### src/rtl/c_hazard_ctrl_pkg.sv
// c_hazard_ctrl_pkg
// Shared definitions for the hazard controller: register-number sentinels,
// forwarding-select codes, the Tuse carried by operands that are not read,
// the per-stage hazard record and the destination-match helper.
package c_hazard_ctrl_pkg;

   localparam logic [31:0] NO_READ     = 32'hFFFF_FFFF;  // source operand not read
   localparam logic [31:0] NO_WRITE    = 32'hFFFF_FFFE;  // instruction writes no register
   localparam logic [31:0] TUSE_UNUSED = 32'd4;          // Tuse for an operand that is not read

   localparam logic [1:0] FWD_GRF = 2'd0;
   localparam logic [1:0] FWD_E   = 2'd1;
   localparam logic [1:0] FWD_M   = 2'd2;
   localparam logic [1:0] FWD_W   = 2'd3;

   // Destination register and remaining Tnew of one pipeline hazard register.
   typedef struct packed {
      logic [31:0] a3;
      logic [31:0] tnew;
   } hz_stage_t;

   // A source matches a destination only for a real register 1..31; this
   // rejects $0 and both sentinels with one range test.
   function automatic logic reg_match(input logic [31:0] src, input logic [31:0] a3);
      return (src == a3) && (a3 != 32'd0) && (a3 < 32'd32);
   endfunction

endpackage

### src/rtl/c_hazard_fwd_sel.sv
// c_hazard_fwd_sel
// Forwarding select for one source operand. The first stage (E, M, W order)
// whose destination matches the source decides: it is selected when its Tnew
// is 0, otherwise the GRF code is returned and the stall logic covers it.
// Parameter USE_E = 0 removes the E stage from the search (E-stage operands).
// Ports:
//   src    in   source register number
//   e_stg  in   E hazard record (a3, tnew)
//   m_stg  in   M hazard record
//   w_stg  in   W hazard record
//   hit_e  out  source matches the E destination (gated by USE_E)
//   hit_m  out  source matches the M destination
//   sel    out  FWD_GRF / FWD_E / FWD_M / FWD_W
module c_hazard_fwd_sel
   import c_hazard_ctrl_pkg::*;
#(
   parameter bit USE_E = 1'b1
) (
   input  logic [31:0] src,
   input  hz_stage_t   e_stg,
   input  hz_stage_t   m_stg,
   input  hz_stage_t   w_stg,
   output logic        hit_e,
   output logic        hit_m,
   output logic [1:0]  sel
);

   logic hit_w;

   assign hit_e = USE_E && reg_match(src, e_stg.a3);
   assign hit_m = reg_match(src, m_stg.a3);
   assign hit_w = reg_match(src, w_stg.a3);

   // A younger producer shadows older ones even when it is not ready yet.
   always_comb begin
      sel = FWD_GRF;
      if (hit_e)      sel = (e_stg.tnew == 32'd0) ? FWD_E : FWD_GRF;
      else if (hit_m) sel = (m_stg.tnew == 32'd0) ? FWD_M : FWD_GRF;
      else if (hit_w) sel = (w_stg.tnew == 32'd0) ? FWD_W : FWD_GRF;
   end

endmodule

### src/rtl/c_hazard_ctrl.sv
// c_hazard_ctrl
// Central hazard controller for the five-stage pipeline: data stall from
// Tuse/Tnew comparison, D- and E-stage forwarding selects, and (optionally)
// the multiply/divide busy counter.
// Build option: define HAZARD_MDU_EN to include the MDU counter, mdu_busy and
// the MDU stall term; otherwise mdu_busy is 0 and the MDU inputs are ignored.
// Ports:
//   clk, reset                 clock, asynchronous active-high reset
//   d_tuse_a1/a2, d_a1/a2      D-stage Tuse and source registers
//   e/m/w_tnew, e/m/w_a3       hazard-register Tnew and destinations
//   e_a1/a2                    E-stage source registers
//   d_uses_mdu                 D instruction touches the MDU / HI / LO
//   e_mdu_start, e_mdu_is_div  E instruction starts a mult (0) or div (1)
//   stall, d2e_setNOP          freeze PC/F2D, bubble into D2E
//   fwd_d_a1/a2, fwd_e_a1/a2   forwarding selects
//   mdu_busy                   MDU result not yet available
module c_hazard_ctrl
   import c_hazard_ctrl_pkg::*;
#(
   parameter int MULT_CYCLES = 5,
   parameter int DIV_CYCLES  = 10
) (
   input  logic        clk,
   input  logic        reset,
   input  logic [31:0] d_tuse_a1,
   input  logic [31:0] d_tuse_a2,
   input  logic [31:0] d_a1,
   input  logic [31:0] d_a2,
   input  logic [31:0] e_tnew,
   input  logic [31:0] m_tnew,
   input  logic [31:0] w_tnew,
   input  logic [31:0] e_a1,
   input  logic [31:0] e_a2,
   input  logic [31:0] e_a3,
   input  logic [31:0] m_a3,
   input  logic [31:0] w_a3,
   input  logic        d_uses_mdu,
   input  logic        e_mdu_start,
   input  logic        e_mdu_is_div,
   output logic        stall,
   output logic        d2e_setNOP,
   output logic [1:0]  fwd_d_a1,
   output logic [1:0]  fwd_d_a2,
   output logic [1:0]  fwd_e_a1,
   output logic [1:0]  fwd_e_a2,
   output logic        mdu_busy
);

   hz_stage_t e_stg, m_stg, w_stg, no_stg;

   assign e_stg.a3    = e_a3;
   assign e_stg.tnew  = e_tnew;
   assign m_stg.a3    = m_a3;
   assign m_stg.tnew  = m_tnew;
   assign w_stg.a3    = w_a3;
   assign w_stg.tnew  = w_tnew;
   assign no_stg.a3   = NO_WRITE;
   assign no_stg.tnew = 32'd0;

   // Operand slots: 0 = D a1, 1 = D a2, 2 = E a1, 3 = E a2.
   logic [3:0][31:0] srcs;
   logic [3:0][1:0]  sels;
   logic [3:0]       hit_e, hit_m;

   assign srcs = {e_a2, e_a1, d_a2, d_a1};

   // E-stage operands cannot forward from their own stage, so the E record
   // is replaced by a never-matching one for slots 2 and 3.
   for (genvar g = 0; g < 4; g++) begin : g_fwd
      c_hazard_fwd_sel #(.USE_E(g < 2)) u_sel (
         .src   (srcs[g]),
         .e_stg ((g < 2) ? e_stg : no_stg),
         .m_stg (m_stg),
         .w_stg (w_stg),
         .hit_e (hit_e[g]),
         .hit_m (hit_m[g]),
         .sel   (sels[g])
      );
   end

   assign fwd_d_a1 = sels[0];
   assign fwd_d_a2 = sels[1];
   assign fwd_e_a1 = sels[2];
   assign fwd_e_a2 = sels[3];

   // Only the D-stage operands stall; the E-stage match flags are not needed.
   logic [3:0] unused_e_hits;
   assign unused_e_hits = {hit_e[3:2], hit_m[3:2]};

   // Stall when the operand is needed before its producer can supply it.
   // W is omitted: anything in W is always ready to forward.
   logic data_stall;
   assign data_stall = (hit_e[0] && (d_tuse_a1 < e_tnew)) ||
                       (hit_m[0] && (d_tuse_a1 < m_tnew)) ||
                       (hit_e[1] && (d_tuse_a2 < e_tnew)) ||
                       (hit_m[1] && (d_tuse_a2 < m_tnew));

   logic mdu_stall;

`ifdef HAZARD_MDU_EN
   localparam int MAX_CYC = (DIV_CYCLES > MULT_CYCLES) ? DIV_CYCLES : MULT_CYCLES;
   localparam int CNT_W   = ($clog2(MAX_CYC + 1) > 4) ? $clog2(MAX_CYC + 1) : 4;

   logic [CNT_W-1:0] cnt;

   // A start while already counting is dropped; the MDU stall keeps legal
   // code from issuing one.
   always_ff @(posedge clk or posedge reset) begin
      if (reset)
         cnt <= '0;
      else if (e_mdu_start && (cnt == '0))
         cnt <= e_mdu_is_div ? CNT_W'(DIV_CYCLES) : CNT_W'(MULT_CYCLES);
      else if (cnt != '0)
         cnt <= cnt - CNT_W'(1);
   end

   // The start cycle counts as busy so a dependent instruction right behind
   // the mult/div stalls before cnt has loaded.
   assign mdu_busy  = (cnt != '0) | e_mdu_start;
   assign mdu_stall = d_uses_mdu & mdu_busy;
`else
   logic unused_mdu;
   assign unused_mdu = ^{clk, reset, d_uses_mdu, e_mdu_start, e_mdu_is_div};
   assign mdu_busy   = 1'b0;
   assign mdu_stall  = 1'b0;
`endif

   assign stall      = data_stall | mdu_stall;
   assign d2e_setNOP = stall;

endmodule
### config.mk
export PLATFORM = asap7
export DESIGN_NAME = c_hazard_ctrl
export DESIGN_NICKNAME = d
export VERILOG_FILES = /design/src/rtl/c_hazard_ctrl_pkg.sv /design/src/rtl/c_hazard_fwd_sel.sv /design/src/rtl/c_hazard_ctrl.sv
export SDC_FILE = /design/constraint.sdc
export NUM_CORES = 1
export LEC_CHECK = 0
export BUFFER_PORTS_ARGS = -buffer_cell BUFx3_ASAP7_75t_R
export CORE_ASPECT_RATIO = 2
export CORE_MARGIN = 1.5
export CORE_UTILIZATION = 30
export CORNER = TC
export DETAILED_ROUTE_END_ITERATION = 8
export SLEW_MARGIN = 15
export SYNTH_ARGS = -nofsm -noshare
export SYNTH_HDL_FRONTEND = slang
export SYNTH_HIERARCHICAL = 1
export SYNTH_MINIMUM_KEEP_SIZE = 0
export SYNTH_SLANG_ARGS = --single-unit
### constraint.sdc
# times in ps, capacitances in fF
create_clock -name vclk -period 1040
set_input_delay 156 -clock vclk [all_inputs]
set_output_delay 156 -clock vclk [all_outputs]
set_load 0.5 [all_outputs]
==> impl_metrics.tcl <==
set metrics [dict create \
    status "completed" \
    wl_m4_um 880 \
    antenna_left 0 \
    setup_viol 0 \
    use_m4_pct 6.46 \
    fmax_mhz 1470 \
    crit_top_cell "OR4x1" \
    crit_path_end_kind "output pin" \
    synth_cells 1100 \
    start_util_pct 30.2 \
    crit_type "in2out" \
    finalHoldViolCount 0 \
    area_delta_synth_final_pct 32.3 \
    grt_pass1_wl_mm 8.63 \
    wl_per_cell_um 3.85 \
    cp_max_fo 6 \
    row_count 106 \
    power_density_nw_per_um2 991 \
    fillCellCount 2174 \
    grt-ovfl-total 0 \
    syn_avg_cell_area_sq_um 0.113 \
    clockBufferCount 0 \
    fin_crit_sh_pct 65.3 \
    wl_m3_mm 3.26 \
    holdWs_ps 404 \
    grt_most_used_layer "M3" \
    hold_path_class "in2out" \
    dp_hpwl_mm 5.90 \
    core-area_sq_um 411 \
    num_antenna_cells 0 \
    crit_family "simple AND/OR/NAND/NOR gates" \
    netlist_area_sq_um 124 \
    drt-total-wl_mm 6.53 \
    io_pins 400 \
    vias_per_cell 8.26 \
    port_buffers 394 \
    drive_above_1_share_pct 52.9 \
    grt_max_degree 13 \
    crit_chain "BUFx3 > OR4x1 > OR5x1 > OR5x1 > OR4x1 > OR4x1 > INVx1 > NAND2x1 > AO221x1 > AOI21x1 > OR4x1 > BUFx3" \
    use_m2_pct 20.7 \
    cellLeakagePower_uw 0.127 \
    m3_usage_pct 29.9 \
    drc 0 \
    track_usage_pct 13.4 \
    seq_cell_count 0 \
    ctsHoldBuffers 0 \
    min_from "e_a2[10]" \
    worstPathRequired_ps 884 \
    cp_data_arrival_time_ps 523 \
    place_congestion 0.725 \
    max_slew_margin_pct 83.6 \
    maxCapViolations 0 \
    num_vias 14000 \
    fin_nets 1876 \
    cpPeakStageDelay_ps 49 \
    ff_latch_area_sq_um 0 \
    fin_tns_setup_ps 0 \
    grt_pass1_vias 12800 \
    fp.dieArea_sq_um 552 \
    worstSetupStartpoint "e_a3[15]" \
    tightest_slew_ps 52.3 \
    die_x_um 17.4 \
    cts_setup_buffers 0 \
    fin_crit_ps 679 \
    ys_warn_count 36 \
    wl_m2_mm 1.75 \
    grt_setup_unrepaired "no" \
    cpMaxStageDelayCell "OR4x1" \
    cts_resized 0 \
    cp_num_buf_inv 3 \
    die_y_um 31.8 \
    slew_viol_final 0 \
    power_uw 163 \
    cp-start-kind "input port" \
    min_path_cells 6 \
    ir_drop_mv 0.290 \
    firstDrtPassIters 4 \
    hold_end "fwd_e_a2[0]" \
    drt-initial-drc-count 283 \
]
-- final cells by class --
class,instances,area [sq um],share of cell area [%]
multi-input cells,906,115,70.3
repair buffers,394,34.5,21.0
inverters,184,8.05,4.90
well taps,212,6.18,3.77
tie cells,1,0.0437,0.0266
-- tightest hold or removal path: stages --
cell and delay [ps]:
BUFx3 14, OR4x1 15, NOR2x1 9, AND4x1 18
AND2x2 18, BUFx3 17
-- layer usage --
layer	up-vias	part of all wire, %
M3	1248	50
M5	4	9.8
M1	5005	-
M7	-	0.061
M6	4	0
M4	240	13
M2	7511	27
-- cells in the final DEF, fill, tap and decap left out, types with 3 or more instances in the layout --
cell,n
AO221x1,26
AND5x1,4
OR2x2,5
OA21x2,8
NOR3x1,6
OAI21x1,14
OR4x2,4
AO31x2,3
NOR2x1,19
OAI22x1,20
AND4x1,23
OA222x2,7
INVx1,184
AO21x1,34
AO21x2,4
AO22x1,39
AND2x2,29
OR5x1,66
AND3x1,7
XNOR2x2,84
AO221x2,4
OA22x2,10
OR4x1,185
AOI22x1,20
BUFx3,394
MAJx2,34
OA211x2,20
OR3x1,14
XOR2x2,174
AOI21x1,13
NAND2x1,19
-- metrics by stage --
stage | instance area [sq um] | util, % | std cells | setup slack, ps
floorplan | 124 | - | 1097 | 414
global placement | 164 | 39.9 | 1697 | 359
detailed placement | 164 | 39.9 | 1697 | 360
CTS | 164 | 39.9 | 1697 | 359
global route | 164 | 39.9 | 1697 | 349
finish | 164 | 39.9 | 1697 | 361
-- worst max-delay path by stage --
stage                     endpoint  slack [ps]  depth (start not counted)
after global routing         stall         349                         12
final                        stall         361                         12
after floorplan              stall         414                         11
after global placement       stall         359                         12
after CTS                    stall         359                         12
after detailed placement     stall         360                         12
-- power breakdown --
part | internal (uW) | switching (uW)
Combinational | 89.6 | 72.9
Clock | 0 | 0
Sequential | 0 | 0
Total | 89.6 | 72.9
Power figures use the tool's default switching activity.
